### src/rtl/sm_para_arb_if.sv
// Bundle between burst requesters, the sm_para_arb sequencer and the shared sm_para FSM.
// slave = arbiter side, master = requesters plus FSM core side.
interface sm_para_arb_if #(
  parameter int NREQ  = 4,
  parameter int CNT_W = 8
);
  localparam int IDW = $clog2(NREQ);

  logic [NREQ-1:0]   req_valid;
  logic [2*NREQ-1:0] req_sym;
  logic [NREQ-1:0]   req_last;
  logic [NREQ-1:0]   req_ready;
  logic              fsm_nrst;
  logic              fsm_i1;
  logic              fsm_i2;
  logic              fsm_o1;
  logic              fsm_o2;
  logic              fsm_err;
  logic              rsp_valid;
  logic [IDW-1:0]    rsp_id;
  logic [1:0]        rsp_o;
  logic              rsp_err;
  logic [NREQ-1:0]   gnt;
  logic              tmo_evt;
  logic [CNT_W-1:0]  err_cnt;

  modport master (
    output req_valid, req_sym, req_last, fsm_o1, fsm_o2, fsm_err,
    input  req_ready, fsm_nrst, fsm_i1, fsm_i2, rsp_valid, rsp_id, rsp_o, rsp_err,
           gnt, tmo_evt, err_cnt
  );

  modport slave (
    input  req_valid, req_sym, req_last, fsm_o1, fsm_o2, fsm_err,
    output req_ready, fsm_nrst, fsm_i1, fsm_i2, rsp_valid, rsp_id, rsp_o, rsp_err,
           gnt, tmo_evt, err_cnt
  );
endinterface

### src/rtl/sm_para_arb.sv
// Round-robin sequencer sharing one sm_para FSM among NREQ burst requesters.
// Responses return 2 cycles after accept; an FSM error aborts the burst and re-initialises the FSM.
module sm_para_arb #(
  parameter int NREQ    = 4,
  parameter int RST_CYC = 2,
  parameter int TMO     = 8,
  parameter int CNT_W   = 8
) (
  input  logic         clk,
  input  logic         rst,
  sm_para_arb_if.slave bus
);
  localparam int IDW = $clog2(NREQ);
  localparam int RCW = $clog2(RST_CYC + 1);
  localparam int SCW = $clog2(TMO + 1);

  typedef enum logic [1:0] {S_INIT, S_IDLE, S_XFER, S_RECOVER} state_t;

  state_t           r_state;
  logic [NREQ-1:0]  r_gnt;
  logic [IDW-1:0]   r_gid;
  logic [IDW-1:0]   r_ptr;
  logic             r_s1_vld;
  logic [IDW-1:0]   r_s1_id;
  logic             r_s2_vld;
  logic [IDW-1:0]   r_s2_id;
  logic             r_nrst;
  logic             r_fsm_i1;
  logic             r_fsm_i2;
  logic             r_tmo;
  logic [RCW-1:0]   r_rcnt;
  logic [SCW-1:0]   r_stall;
  logic [CNT_W-1:0] r_err_cnt;

  logic             w_rsp;
  logic             w_abort;
  logic             w_acc;
  logic             w_sel_vld;
  logic [IDW-1:0]   w_sel;
  logic [IDW-1:0]   w_idx;
  logic [1:0]       w_sym;

  always_comb begin
    w_rsp   = r_s2_vld && r_nrst;
    w_abort = w_rsp && bus.fsm_err;
    w_acc   = (r_state == S_XFER) && !w_abort && bus.req_valid[r_gid];
    w_sym   = bus.req_sym[{r_gid, 1'b0} +: 2];
    // Walk downwards so the nearest valid requester after the pointer wins.
    w_sel_vld = 1'b0;
    w_sel     = r_ptr;
    w_idx     = '0;
    for (int k = NREQ; k >= 1; k--) begin
      w_idx = IDW'((int'(r_ptr) + k) % NREQ);
      if (bus.req_valid[w_idx]) begin
        w_sel_vld = 1'b1;
        w_sel     = w_idx;
      end
    end
  end

  always_ff @(posedge clk or posedge rst) begin
    if (rst) begin
      r_state   <= S_INIT;
      r_gnt     <= '0;
      r_gid     <= '0;
      r_ptr     <= IDW'(NREQ - 1);
      r_s1_vld  <= 1'b0;
      r_s1_id   <= '0;
      r_s2_vld  <= 1'b0;
      r_s2_id   <= '0;
      r_nrst    <= 1'b0;
      r_fsm_i1  <= 1'b0;
      r_fsm_i2  <= 1'b0;
      r_tmo     <= 1'b0;
      r_rcnt    <= '0;
      r_stall   <= '0;
      r_err_cnt <= '0;
    end else begin
      r_tmo    <= 1'b0;
      r_s1_vld <= w_acc;
      r_s1_id  <= r_gid;
      r_s2_vld <= r_s1_vld && !w_abort;
      r_s2_id  <= r_s1_id;
      if (w_acc) begin
        r_fsm_i1 <= w_sym[1];
        r_fsm_i2 <= w_sym[0];
      end

      // The abort attributes to the owner of the failing response, which may differ from the current grant.
      if (w_abort) begin
        if (r_err_cnt != '1) r_err_cnt <= r_err_cnt + 1'b1;
        r_ptr   <= r_s2_id;
        r_gnt   <= '0;
        r_nrst  <= 1'b0;
        r_rcnt  <= '0;
        r_state <= S_RECOVER;
      end else begin
        case (r_state)
          S_INIT, S_RECOVER: begin
            if (r_rcnt == RCW'(RST_CYC - 1)) begin
              r_nrst  <= 1'b1;
              r_rcnt  <= '0;
              r_state <= S_IDLE;
            end else begin
              r_rcnt <= r_rcnt + 1'b1;
            end
          end
          S_IDLE: begin
            if (w_sel_vld) begin
              r_gnt   <= {{(NREQ-1){1'b0}}, 1'b1} << w_sel;
              r_gid   <= w_sel;
              r_stall <= '0;
              r_state <= S_XFER;
            end
          end
          S_XFER: begin
            if (w_acc) begin
              r_stall <= '0;
              if (bus.req_last[r_gid]) begin
                r_ptr   <= r_gid;
                r_gnt   <= '0;
                r_state <= S_IDLE;
              end
            end else if (!bus.req_valid[r_gid]) begin
              if (r_stall == SCW'(TMO - 1)) begin
                r_tmo   <= 1'b1;
                r_ptr   <= r_gid;
                r_gnt   <= '0;
                r_stall <= '0;
                r_state <= S_IDLE;
              end else begin
                r_stall <= r_stall + 1'b1;
              end
            end
          end
          default: r_state <= S_INIT;
        endcase
      end
    end
  end

  assign bus.req_ready = (r_state == S_XFER && !w_abort) ? r_gnt : '0;
  assign bus.fsm_nrst  = r_nrst;
  assign bus.fsm_i1    = r_fsm_i1;
  assign bus.fsm_i2    = r_fsm_i2;
  assign bus.rsp_valid = w_rsp;
  assign bus.rsp_id    = r_s2_id;
  assign bus.rsp_o     = w_rsp ? {bus.fsm_o1, bus.fsm_o2} : 2'b00;
  assign bus.rsp_err   = w_abort;
  assign bus.gnt       = r_gnt;
  assign bus.tmo_evt   = r_tmo;
  assign bus.err_cnt   = r_err_cnt;
endmodule

### src/flat_wrapper.sv
// flat-port wrapper written by rule: the top's interface ports become plain ports
module sm_para_arb_flat 
#(
  parameter int NREQ    = 4,
  parameter int RST_CYC = 2,
  parameter int TMO     = 8,
  parameter int CNT_W   = 8
)
  (clk, rst, bus_req_valid, bus_req_sym, bus_req_last, bus_fsm_o1, bus_fsm_o2, bus_fsm_err, bus_req_ready, bus_fsm_nrst, bus_fsm_i1, bus_fsm_i2, bus_rsp_valid, bus_rsp_id, bus_rsp_o, bus_rsp_err, bus_gnt, bus_tmo_evt, bus_err_cnt);
  sm_para_arb_if #(.NREQ(NREQ), .CNT_W(CNT_W)) bus_i ();
  input  logic clk;
  input  logic rst;
  input wire logic [$bits(bus_i.req_valid)-1:0] bus_req_valid;
  input wire logic [$bits(bus_i.req_sym)-1:0] bus_req_sym;
  input wire logic [$bits(bus_i.req_last)-1:0] bus_req_last;
  input wire logic [$bits(bus_i.fsm_o1)-1:0] bus_fsm_o1;
  input wire logic [$bits(bus_i.fsm_o2)-1:0] bus_fsm_o2;
  input wire logic [$bits(bus_i.fsm_err)-1:0] bus_fsm_err;
  output wire logic [$bits(bus_i.req_ready)-1:0] bus_req_ready;
  output wire logic [$bits(bus_i.fsm_nrst)-1:0] bus_fsm_nrst;
  output wire logic [$bits(bus_i.fsm_i1)-1:0] bus_fsm_i1;
  output wire logic [$bits(bus_i.fsm_i2)-1:0] bus_fsm_i2;
  output wire logic [$bits(bus_i.rsp_valid)-1:0] bus_rsp_valid;
  output wire logic [$bits(bus_i.rsp_id)-1:0] bus_rsp_id;
  output wire logic [$bits(bus_i.rsp_o)-1:0] bus_rsp_o;
  output wire logic [$bits(bus_i.rsp_err)-1:0] bus_rsp_err;
  output wire logic [$bits(bus_i.gnt)-1:0] bus_gnt;
  output wire logic [$bits(bus_i.tmo_evt)-1:0] bus_tmo_evt;
  output wire logic [$bits(bus_i.err_cnt)-1:0] bus_err_cnt;
  assign bus_i.req_valid = bus_req_valid;
  assign bus_i.req_sym = bus_req_sym;
  assign bus_i.req_last = bus_req_last;
  assign bus_i.fsm_o1 = bus_fsm_o1;
  assign bus_i.fsm_o2 = bus_fsm_o2;
  assign bus_i.fsm_err = bus_fsm_err;
  assign bus_req_ready = bus_i.req_ready;
  assign bus_fsm_nrst = bus_i.fsm_nrst;
  assign bus_fsm_i1 = bus_i.fsm_i1;
  assign bus_fsm_i2 = bus_i.fsm_i2;
  assign bus_rsp_valid = bus_i.rsp_valid;
  assign bus_rsp_id = bus_i.rsp_id;
  assign bus_rsp_o = bus_i.rsp_o;
  assign bus_rsp_err = bus_i.rsp_err;
  assign bus_gnt = bus_i.gnt;
  assign bus_tmo_evt = bus_i.tmo_evt;
  assign bus_err_cnt = bus_i.err_cnt;
  sm_para_arb #(.NREQ(NREQ), .RST_CYC(RST_CYC), .TMO(TMO), .CNT_W(CNT_W)) u_core (.clk(clk), .rst(rst), .bus(bus_i));
endmodule
### config.mk
export PLATFORM = asap7
export DESIGN_NAME = sm_para_arb_flat
export DESIGN_NICKNAME = d
export VERILOG_FILES = /design/src/rtl/sm_para_arb_if.sv /design/src/rtl/sm_para_arb.sv /design/src/flat_wrapper.sv
export SDC_FILE = /design/constraint.sdc
export NUM_CORES = 1
export LEC_CHECK = 0
export ABC_CLOCK_PERIOD_IN_PS = 830
export BUFFER_PORTS_ARGS = -buffer_cell BUFx2_ASAP7_75t_R
export CAP_MARGIN = 20
export CORE_AREA = 2 2 11.6 11.8
export CORNER = TC
export CTS_CLUSTER_SIZE = 10
export DETAILED_ROUTE_END_ITERATION = 6
export DIE_AREA = 0 0 13.6 13.8
export PLACE_DENSITY = 0.56
export SYNTH_ARGS = -nofsm -noshare
export SYNTH_HDL_FRONTEND = slang
export SYNTH_SLANG_ARGS = --single-unit
### constraint.sdc
# times in ps, capacitances in fF
create_clock -name clk -period 830 [get_ports clk]
set_clock_uncertainty 20 [all_clocks]
set_input_delay 249 -clock clk [delete_from_list [all_inputs] [get_ports clk]]
set_output_delay 249 -clock clk [all_outputs]
set_load 2 [all_outputs]
==> out/qor.txt, run 1 <==
status = finished, final reports clean
Final Cycle Share = 0.794
H-tree levels = 2
drt total wl = 625 µm
initial detailed-routing violation count = 77
row cnt = 35
Finished Core Util = 0.425
M2 GRT Util = 0.0974
global route hottest layer = M2
crit path cell chain = BUFx2 -> INVx1 -> OA211x2 -> AND2x2 -> BUFx2
cts repair resizes = 0
Slowest cell on crit path = OA211x2
die extent in x = 13.6 µm
Initial Utilization = 0.348
I/O pin cnt = 47
Crit path top cell by count = BUFx2
M4 Use GR = 0.0179
Syn. warnings = 1
DR vias/cell = 5.91
WL per Instance = 1.68 µm
WP data required = 561 ps
CTS Hold Buffers Added = 0
first-pass GRT wire length = 1030 µm
WP data arrival = 390 ps
Total Neg Setup Slack = 0 ps
CP Launch Type = input port
worst slew pin tran = 107 ps
area grow syn2layout = 22.1%
Setup violations, final = 0
Sink Count = 34
FILL cells = 506
relative slew slack = 0.665
core area = 89.8 µm²
Die Footprint = 188 µm²
Max Root-Sink Buffers = 2
die height = 13.8 µm
Total GRT Usage = 0.0418
postcts setup bufs = 0
total number of vias = 2198
gr ovfl total = 0
clock insertion delay at the later pin of the skew report = 52 ps
WP depth = 5
nets = 322
Netlist Area Pre-Place = 31.2 µm²
Max VDD drop = 0.00145 V
Buf/Inv on CP = 3
maximum clock rate = 1.52 GHz
M3 GRT Util = 0.0757
dpl hpwl = 506 µm
PwrDens = 7110 mW/mm²
n_diodes = 0
CP Max Fanout = 8
Most used DFF post-synth = DFFASRHQNx1
drt drc = 0
routability cong. = 0.564
post-route ant nets = 0
Worst Path Class, Setup = in -> out
Hold Fails Final Rpt = 0
commonest non-fill, non-tap cell in the layout = BUFx2
Hold Crit Depth = 1
FF-to-FF path depth = 5
max cap viols = 0
fraction of layout cells with a size suffix above 1 = 0.397
CTS Root Cell = BUFx2
Seq/Total Area, Yosys = 0.413
min cycle time layout = 659 ps
drt pass-1 iters = 3
largest net degree at the start of global routing = 35
Cells after Synth = 223
port buffer count = 46
delay-heaviest family, CP = buffers and inverters
CTS clk-pin slew, worst paths = 33 ps
crit-path max cell delay = 46 ps
Mean Syn Cell Area = 0.140 µm²
CTS tree = done
CP endpoint kind = primary output
number of synthesized register bits = 34
Worst Hold Class = reg -> reg
Cell variety after synth = 40
Async SR Flop Fraction = 1.00
Final Max Slew Viols = 0
clock buffer count from CTS = 5
Pleak = 26.2 nW
highest-count cells in the layout ignoring fill and taps = BUFx2 (52), INVx1 (35), DFFASRHQNx1 (34), TIEHIx1 (34), NAND2x1 (16)
RSZ-0062 raised after global routing = no
vias in the first global route = 2009
sequential cells by signal, indices dropped and copies added (netlist names), 2 cells and up:
register / flops
u_core.bus.rsp_id: 2
u_core.r_rcnt: 2
u_core.bus.gnt: 4
u_core.r_gid: 2
u_core.r_ptr: 2
u_core.r_stall: 4
u_core.bus.err_cnt: 8
u_core.r_s1_id: 2
u_core.r_state: 2
worst paths after layout:
kind	start	end	slack (ps)
worst max-delay path	bus_fsm_err	bus_req_ready[0]	171
worst min-delay path	u_core.r_s1_id[0]$_DFF_PP0_	u_core.bus.rsp_id[0]$_DFF_PP0_	25
worst max register to register	u_core.r_gid[0]$_DFFE_PP0P_	u_core.r_ptr[0]$_DFFE_PP1P_	460
worst min register to register	u_core.r_s1_id[0]$_DFF_PP0_	u_core.bus.rsp_id[0]$_DFF_PP0_	25
max in group asynchronous	rst	u_core.r_ptr[0]$_DFFE_PP1P_	523
min in group asynchronous	rst	u_core.bus.err_cnt[3]$_DFFE_PP0P_	208
area by class of cell:
class / instances / area (µm²) / area share
inverter: 42 / 2.10 / 0.0550
timing repair buffer: 47 / 3.44 / 0.0902
tap: 70 / 2.04 / 0.0535
multi-input combinational: 137 / 15.4 / 0.403
sequential: 34 / 12.9 / 0.338
tie: 34 / 1.49 / 0.0390
clock buffer: 8 / 0.816 / 0.0214
synth_stat cells, drive strengths merged (6+ instances only):
cell        n  area, µm²
AND2       13       1.14
BUF         9      0.831
AND3       13       1.14
NAND2      17       1.55
OA211       9       1.05
DFFASRHQN  34       12.9
AO21        6      0.525
OR3        10      0.875
OR2         8      0.787
INV        42       2.10
OA21       11       1.12
per-stage QoR:
stage	setup slack (ps)	hold WS, ps	std cells	cell area (µm²)	power (mW)
6_report	171	25.0	372	38.1	0.271
2_1_floorplan	193	26.6	256	32.7	0.220
4_1_cts	171	25.0	372	38.1	0.274
3_5_place_dp	171	26.9	364	37.3	0.241
3_3_place_gp	174	26.8	364	37.3	0.241
5_1_grt	167	25.8	372	38.1	0.284
report_power, final:
group          internal, mW  switching, mW  total, mW
clock                0.0163         0.0161     0.0324
combinational        0.0705         0.0755      0.146
sequential           0.0700         0.0227     0.0928
total                 0.157          0.114      0.271
kinds of logic (layout without fill, tap and decap cells):
kind of cell / Yosys count / count (layout) / synth area share
XOR/XNOR: 6 / 6 / 0.0317
other: 1 / 34 / 0.00140
AND/OR/NAND/NOR: 79 / 79 / 0.238
AO/OA/AOI/OAI: 52 / 52 / 0.223
flip-flops: 34 / 34 / 0.413
buffers and inverters: 51 / 97 / 0.0938
per-layer routing:
| layer | part of all wire | wire length [µm] |
|---|---|---|
| M5 | 0.035 | 22 |
| M6 | 0 | 0 |
| M2 | 0.43 | 270 |
| M7 | 0 | 0 |
| M3 | 0.45 | 281 |
| M4 | 0.082 | 51 |
Note: power is estimated with default switching activity, not from simulation.
==> inputs of run 2 (changes only) <==
--- a/config.mk
+++ b/config.mk
@@ -5,15 +5,16 @@
 export SDC_FILE = /design/constraint.sdc
 export NUM_CORES = 1
 export LEC_CHECK = 0
-export ABC_CLOCK_PERIOD_IN_PS = 830
+export ABC_AREA = 1
+export ABC_CLOCK_PERIOD_IN_PS = 600
 export BUFFER_PORTS_ARGS = -buffer_cell BUFx2_ASAP7_75t_R
 export CAP_MARGIN = 20
-export CORE_AREA = 2 2 11.6 11.8
+export CORE_AREA = 2 2 11.8 12
 export CORNER = TC
 export CTS_CLUSTER_SIZE = 10
 export DETAILED_ROUTE_END_ITERATION = 6
-export DIE_AREA = 0 0 13.6 13.8
-export PLACE_DENSITY = 0.56
+export DIE_AREA = 0 0 13.8 14
+export PLACE_DENSITY = 0.58
 export SYNTH_ARGS = -nofsm -noshare
 export SYNTH_HDL_FRONTEND = slang
 export SYNTH_SLANG_ARGS = --single-unit
==> constraint.sdc (replaced) <==
# times in ps, capacitances in fF
create_clock -name clk -period 600 [get_ports clk]
set_clock_uncertainty 20 [all_clocks]
set_input_delay 180 -clock clk [delete_from_list [all_inputs] [get_ports clk]]
set_output_delay 180 -clock clk [all_outputs]
set_load 2 [all_outputs]
==> run 2 against run 1 <==
  * Via count increased by 0.82%
  * Cell count increased by 9.4%
  * Sequential power increased by 25%
  * Total power increased by 48%
  * Clock power decreased by 1%
  * Critical path depth decreased by 1
  * Critical path type unchanged
  * Critical endpoint is now bus_req_ready[3]
  * Largest power group unchanged
==> out/qor.txt, run 2 <==
clock buffer count from CTS = 5 (unchanged)
hold path start = u_core.r_s1_id[0]$_DFF_PP0_
area grow syn2layout = 21.0%
M3 GRT Util = 0.0762 (+0.000509)
postcts setup bufs = 0 (unchanged)
CTS clk-pin slew, worst paths = 31 ps (-2 ps)
CTS Root Cell = BUFx2
maximum clock rate = 2.01 GHz
commonest cells in the netlist = INVx1 (41), DFFASRHQNx1 (34), AND2x2 (29), NAND2x1 (25)
Pleak = 26.7 nW (+2.2%)
Total GRT Usage = 0.0405 (-0.00130)
vias in the first global route = 2143 (+6.7%)
Syn. warnings = 1 (unchanged)
PwrDens = 10100 mW/mm² (+42%)
crit-path max cell delay = 39 ps (-7 ps)
Async SR Flop Fraction = 1.00 (unchanged)
Hold Crit Depth = 1 (unchanged)
drt pass-1 iters = 3 (unchanged)
drt drc = 0 (unchanged)
cts repair resizes = 0 (unchanged)
Buf/Inv on CP = 2 (-1)
fraction of layout cells with a size suffix above 1 = 0.331 (-0.0660)
port buffer count = 46 (unchanged)
nets = 356 (+11%)
max FFs per register = 8 (unchanged)
cells taking the most area after synthesis = DFFASRHQNx1 (39%), AND2x2 (7.7%), OAI21x1 (7.1%), NAND2x1 (6.7%), AOI21x1 (5.7%)
delay-heaviest family, CP = buffers and inverters
number of synthesized register bits = 34 (unchanged)
Worst Path Class, Setup = in -> out
Crit path top cell by count = BUFx2
Netlist Area Pre-Place = 32.8 µm² (+5.0%)
max cap viols = 0 (unchanged)
status = finished, final reports clean
Total Neg Setup Slack = 0 ps (unchanged)
Setup violations, final = 0 (unchanged)
clock network power share = 0.080 (-0.039)
worst slew pin tran = 121 ps (+13.4 ps)
Final Cycle Share = 0.828
post-synth top area share = 0.393 (-0.0198)
clock insertion delay at the later pin of the skew report = 51 ps (about the same)
DR vias/cell = 5.44 (-7.9%)
relative slew slack = 0.623 (-0.0420)
first-pass GRT wire length = 1050 µm (+2.4%)
Hold Path Sink = u_core.bus.rsp_id[0]$_DFF_PP0_
Cell variety after synth = 32 (-20%)
die height = 14 µm (+1.4%)
Max Root-Sink Buffers = 2 (unchanged)
Synth area leader = DFFASRHQNx1
gr ovfl total = 0 (unchanged)
Flop pwr share = 0.289 (-0.053)
RR Startpoint = u_core.r_gid[0]$_DFFE_PP0P_
H-tree levels = 2 (unchanged)
placed cell areas = 39.2 µm² (+5.0%)
WP data required = 400 ps (-161 ps)
FILL cells = 526 (+4.0%)
global route hottest layer = M2
Worst Hold Class = reg -> reg
row cnt = 36 (+2.9%)
CP Launch Type = input port
CP endpoint kind = primary output
Mean Syn Cell Area = 0.130 µm² (-7.0%)
CP Max Fanout = 8 (unchanged)
Hold Fails Final Rpt = 0 (unchanged)
Cells after Synth = 252 (+13%)
largest net degree at the start of global routing = 23 (-34%)
die extent in x = 13.8 µm (+1.5%)
WP data arrival = 297 ps (-93 ps)
dpl hpwl = 532 µm (+5.2%)
routability cong. = 0.522 (-7.5%)
post-route ant nets = 0 (unchanged)
Seq/Total Area, Yosys = 0.393 (-0.0198)
Logic pwr share = 0.631 (+0.092)
Initial Utilization = 0.347 (-0.000499)
crit path cell chain = BUFx2 -> AOI21x1 -> AND2x2 -> BUFx2
RSZ-0062 raised after global routing = no
highest-count cells in the layout ignoring fill and taps = BUFx2 (53), INVx1 (41), DFFASRHQNx1 (34), TIEHIx1 (34), AND2x2 (29)
FF-to-FF path depth = 10 (+5)
min cycle time layout = 497 ps
Die Footprint = 193 µm² (+2.9%)
commonest non-fill, non-tap cell in the layout = BUFx2
reg2reg setup slack = 243 ps (-217 ps)
Final Max Slew Viols = 0 (unchanged)
P_int = 0.208 mW (+33%)
Sink Count = 34 (unchanged)
Sw Ratio = 0.482 (+0.0605)
I/O pin cnt = 47 (unchanged)
M4 Use GR = 0.0193 (+0.00139)
total number of vias = 2216 (+0.82%)
Slowest cell on crit path = AOI21x1
net switching component of the power = 0.194 mW (+70%)
CTS Hold Buffers Added = 0 (unchanged)
drt total wl = 619 µm (-0.96%)
FF-to-FF End = u_core.r_state[1]$_DFFE_PP0P_
CTS tree = done
most numerous cell in the Yosys netlist = INVx1
Most used DFF post-synth = DFFASRHQNx1
Max VDD drop = 0.00207 V (+43%)
initial detailed-routing violation count = 30 (-61%)
M2 GRT Util = 0.0894 (-0.00807)
n_diodes = 0 (unchanged)
final instance area = 39.7 µm² (+4.1%)
WL per Instance = 1.52 µm (-9.5%)
core area = 94.5 µm² (+5.2%)
-- run 2: cell count changes after synthesis, moves of 5 or more --
cell / before / now
AOI21x1: 4 / 16
AO21x1: 6 / 18
OR3x1: 10 / 2
NOR2x1: 5 / 20
AND3x1: 13 / 6
OAI21x1: 4 / 20
OA21x2: 11 / 2
NAND2x1: 16 / 25
OA211x2: 9 / 0
AOI211x1: 5 / 0
INVx1: 35 / 41
AO211x2: 5 / 0
AND2x2: 13 / 29
-- run 2: worst max path at each step --
stage,start,to,slack (ps),depth (start not counted)
final,bus_fsm_err,bus_req_ready[3],103,4
after global routing,bus_fsm_err,bus_req_ready[3],96,4
after CTS,bus_fsm_err,bus_req_ready[3],102,4
after detailed placement,bus_fsm_err,bus_req_ready[3],102,4
after global placement,bus_fsm_err,bus_req_ready[0],103,4
after floorplan,bus_fsm_err,bus_req_ready[0],160,2
-- run 2: cell families (layout without fill, tap and decap cells) --
group	after synthesis	after routing	synth area share
DFF	34	34	0.393
buffers and inverters	53	103	0.0902
and+or+nand+nor	98	98	0.287
xor gates and xnor gates	6	6	0.0293
AOI/OAI and AO/OA	60	60	0.199
other	1	34	0.00133
-- run 2: layer usage --
metal | wire [µm] | vias to the layer above
M3 | 281 | 98
M1 | - | 913
M2 | 250 | 1186
M5 | 27 | 0
M7 | 0 | -
M6 | 0 | 0
M4 | 60 | 19
-- run 2: cell type report --
type                       count  area, µm²  area share
multi-input combinational    164       16.9       0.426
sequential                    34       12.9       0.325
timing repair buffer          47       3.44      0.0867
inverter                      49       2.35      0.0591
tap                           72       2.10      0.0529
tie                           34       1.49      0.0375
clock buffer                   7      0.510      0.0129
-- run 2: power by group through the flow --
stage          clock, mW  sequential, mW  combinational [mW]
2_1_floorplan          0           0.109               0.232
3_3_place_gp           0           0.119               0.254
3_5_place_dp           0           0.119               0.257
4_1_cts           0.0328           0.117               0.257
5_1_grt           0.0348           0.119               0.271
6_report          0.0320           0.116               0.254
-- run 2: per-stage QoR --
step | utilization | setup WS, ps | instances | power [mW] | hold WS [ps]
floorplan | - | 160 | 285 | 0.341 | 26.6
global placement | 0.415 | 103 | 400 | 0.373 | 27.0
detailed placement | 0.415 | 102 | 400 | 0.376 | 27.9
CTS | 0.420 | 102 | 407 | 0.407 | 21.2
global route | 0.420 | 95.5 | 407 | 0.424 | 24.8
finish | 0.420 | 103 | 407 | 0.402 | 20.1
==> inputs of run 3 (changes only) <==
--- a/config.mk
+++ b/config.mk
@@ -6,7 +6,7 @@
 export NUM_CORES = 1
 export LEC_CHECK = 0
 export ABC_AREA = 1
-export ABC_CLOCK_PERIOD_IN_PS = 600
+export ABC_CLOCK_PERIOD_IN_PS = 430
 export BUFFER_PORTS_ARGS = -buffer_cell BUFx2_ASAP7_75t_R
 export CAP_MARGIN = 20
 export CORE_AREA = 2 2 11.8 12
==> constraint.sdc (replaced) <==
# times in ps, capacitances in fF
create_clock -name clk -period 430 [get_ports clk]
set_clock_uncertainty 20 [all_clocks]
set_input_delay 129 -clock clk [delete_from_list [all_inputs] [get_ports clk]]
set_output_delay 129 -clock clk [all_outputs]
set_load 2 [all_outputs]
==> run 3 against run 2 <==
  * Clock power increased by 93%
  * Final area increased by 1.1%
  * First-iteration DRC count decreased by 13%
  * Count of clock-buffer cells in the layout increased by 1
  * Non-clock buffer count increased by 1
  * Via count increased by 1.2%
  * Global-route usage about the same
==> out/qor.txt, run 3 (synthesis gave the netlist of run 2 again) <==
Setup violations, final = 0 (unchanged)
initial detailed-routing violation count = 26 (-13%)
dpl cells = 401 (+0.25%)
Hold Path Sink = u_core.bus.rsp_id[0]$_DFF_PP0_
Hold Fails Final Rpt = 0 (unchanged)
Sink Count = 34 (unchanged)
drt drc = 0 (unchanged)
RSZ-0062 raised after global routing = no
highest-count cells in the layout ignoring fill and taps = BUFx2 (52), INVx1 (41), DFFASRHQNx1 (34), TIEHIx1 (34), AND2x2 (29)
Initial Utilization = 0.347 (unchanged)
largest net degree at the start of global routing = 23 (unchanged)
Worst Path Class, Setup = reg -> out
Max VDD drop = 0.00297 V (+43%)
clock buffer count from CTS = 5 (unchanged)
CTS clk-pin slew, worst paths = 30 ps (about the same)
multi-input logic area = 16.9 µm² (unchanged)
Die Footprint = 193 µm² (unchanged)
Buf/Inv on CP = 2 (unchanged)
relative slew slack = 0.608 (-0.0145)
Worst Hold Class = reg -> reg
CTS tree = done
pre-CTS setup slack = 34.1 ps (-67.6 ps)
Final Max Slew Viols = 0 (unchanged)
Max Root-Sink Buffers = 2 (unchanged)
status = finished, final reports clean
row cnt = 36 (unchanged)
Pleak = 27.4 nW (+2.6%)
clock insertion delay at the later pin of the skew report = 51 ps (about the same)
CTS Root Cell = BUFx2
worst slew pin tran = 125 ps (+4.65 ps)
CP Max Fanout = 8 (unchanged)
M3 Routed Length = 277 µm (-1.4%)
min cycle time layout = 407 ps
Total Neg Setup Slack = 0 ps (unchanged)
area grow syn2layout = 22.4%
nets = 357 (+0.28%)
Register Area = 12.9 µm² (unchanged)
PwrDens = 14400 mW/mm² (+43%)
total number of vias = 2242 (+1.2%)
crit path cell chain = INVx2 -> NAND2x2 -> AOI21x1 -> AND2x2 -> BUFx2
dpl hpwl = 527 µm (-0.98%)
Hold Crit Depth = 1 (unchanged)
Slowest cell on crit path = DFFASRHQNx1
crit-path max cell delay = 74 ps (+35 ps)
maximum clock rate = 2.46 GHz
max FFs per register = 8 (unchanged)
WP data required = 281 ps (-119 ps)
drt total wl = 609 µm (-1.6%)
FF-to-FF path depth = 8 (-2)
postcts setup bufs = 0 (unchanged)
DR vias/cell = 5.48 (+0.68%)
Finished Layout Cells = 409 (+0.49%)
M4 wire len = 56 µm (-6.7%)
FF-to-FF End = u_core.r_gid[0]$_DFFE_PP0P_
max cap viols = 0 (unchanged)
core area = 94.5 µm² (unchanged)
delay-heaviest family, CP = flip-flops
WL per Instance = 1.49 µm (-2.1%)
first-pass GRT wire length = 1030 µm (-2.0%)
WP data arrival = 258 ps (-39 ps)
port buffer count = 46 (unchanged)
die extent in x = 13.8 µm (unchanged)
die height = 14 µm (unchanged)
reg2reg setup slack = 94 ps (-149 ps)
FILL cells = 532 (+1.1%)
gr ovfl total = 0 (unchanged)
I/O pin cnt = 47 (unchanged)
drt pass-1 iters = 2 (-1)
routability cong. = 0.520 (-0.38%)
Final Cycle Share = 0.946
RR Startpoint = u_core.r_ptr[0]$_DFFE_PP1P_
CTS Hold Buffers Added = 0 (unchanged)
H-tree levels = 2 (unchanged)
CP Launch Type = flop
vias in the first global route = 2156 (+0.61%)
Final WS setup = 23.0 ps (-80.3 ps)
fraction of layout cells with a size suffix above 1 = 0.335 (+0.00397)
post-route ant nets = 0 (unchanged)
CP endpoint kind = primary output
Total GRT Usage = 0.0401 (-0.000445)
n_diodes = 0 (unchanged)
hold path start = u_core.r_s1_id[0]$_DFF_PP0_
commonest non-fill, non-tap cell in the layout = BUFx2
cts repair resizes = 0 (unchanged)
post-route M2 wirelength = 247 µm (-1.2%)
overall power = 0.580 mW (+44%)
run 3: cell count changes in the layout (fill, tap and decap cells not counted), sizes merged:
cell and delta:
BUF +2
run 3: layout make-up:
| type | instances | area share |
|---|---|---|
| multi-input cells | 164 | 0.421 |
| flip-flops and latches | 34 | 0.321 |
| repair buffers | 48 | 0.0894 |
| inverters | 49 | 0.0585 |
| well taps | 72 | 0.0523 |
| tie cells | 34 | 0.0371 |
| clock buffers | 8 | 0.0203 |
run 3: per-stage QoR:
stage,utilization,hold WS (ps),area (µm²)
after global routing,0.425,26.5,40.1
final,0.425,23.6,40.1
after floorplan,-,26.6,34.2
after detailed placement,0.416,27.4,39.3
after global placement,0.416,26.9,39.3
after CTS,0.425,23.7,40.1
run 3: worst reg2reg max path: cells and delay by family, from the launching register on:
family | cells | stage delay, ps
simple gates | 5 | 114
flops | 1 | 113
compound gates | 3 | 72
run 3: worst max-delay path by stage:
stage | from | endpoint | slack, ps | cells after the start
finish | u_core.r_state[1]$_DFFE_PP0P_ | bus_req_ready[0] | 23 | 5
global route | u_core.r_state[1]$_DFFE_PP0P_ | bus_req_ready[1] | 8 | 5
CTS | u_core.r_state[1]$_DFFE_PP0P_ | bus_req_ready[3] | 20 | 5
detailed placement | bus_fsm_err | bus_req_ready[3] | 34 | 4
global placement | bus_fsm_err | bus_req_ready[0] | 36 | 4
floorplan | bus_fsm_err | bus_req_ready[0] | 92 | 2
run 3: per-layer routing:
metal | share of wire | global-route usage | up-vias
M7 | 0 | 0 | -
M6 | 0 | 0 | 0
M5 | 0.048 | 0.0140 | 0
M4 | 0.092 | 0.0221 | 22
M3 | 0.45 | 0.0774 | 84
M2 | 0.41 | 0.0830 | 1220
M1 | - | - | 916
run 3: report_power, final:
part           internal [mW]  switching (mW)
combinational          0.148           0.211
sequential             0.127          0.0313
clock                 0.0315          0.0300
total                  0.307           0.273
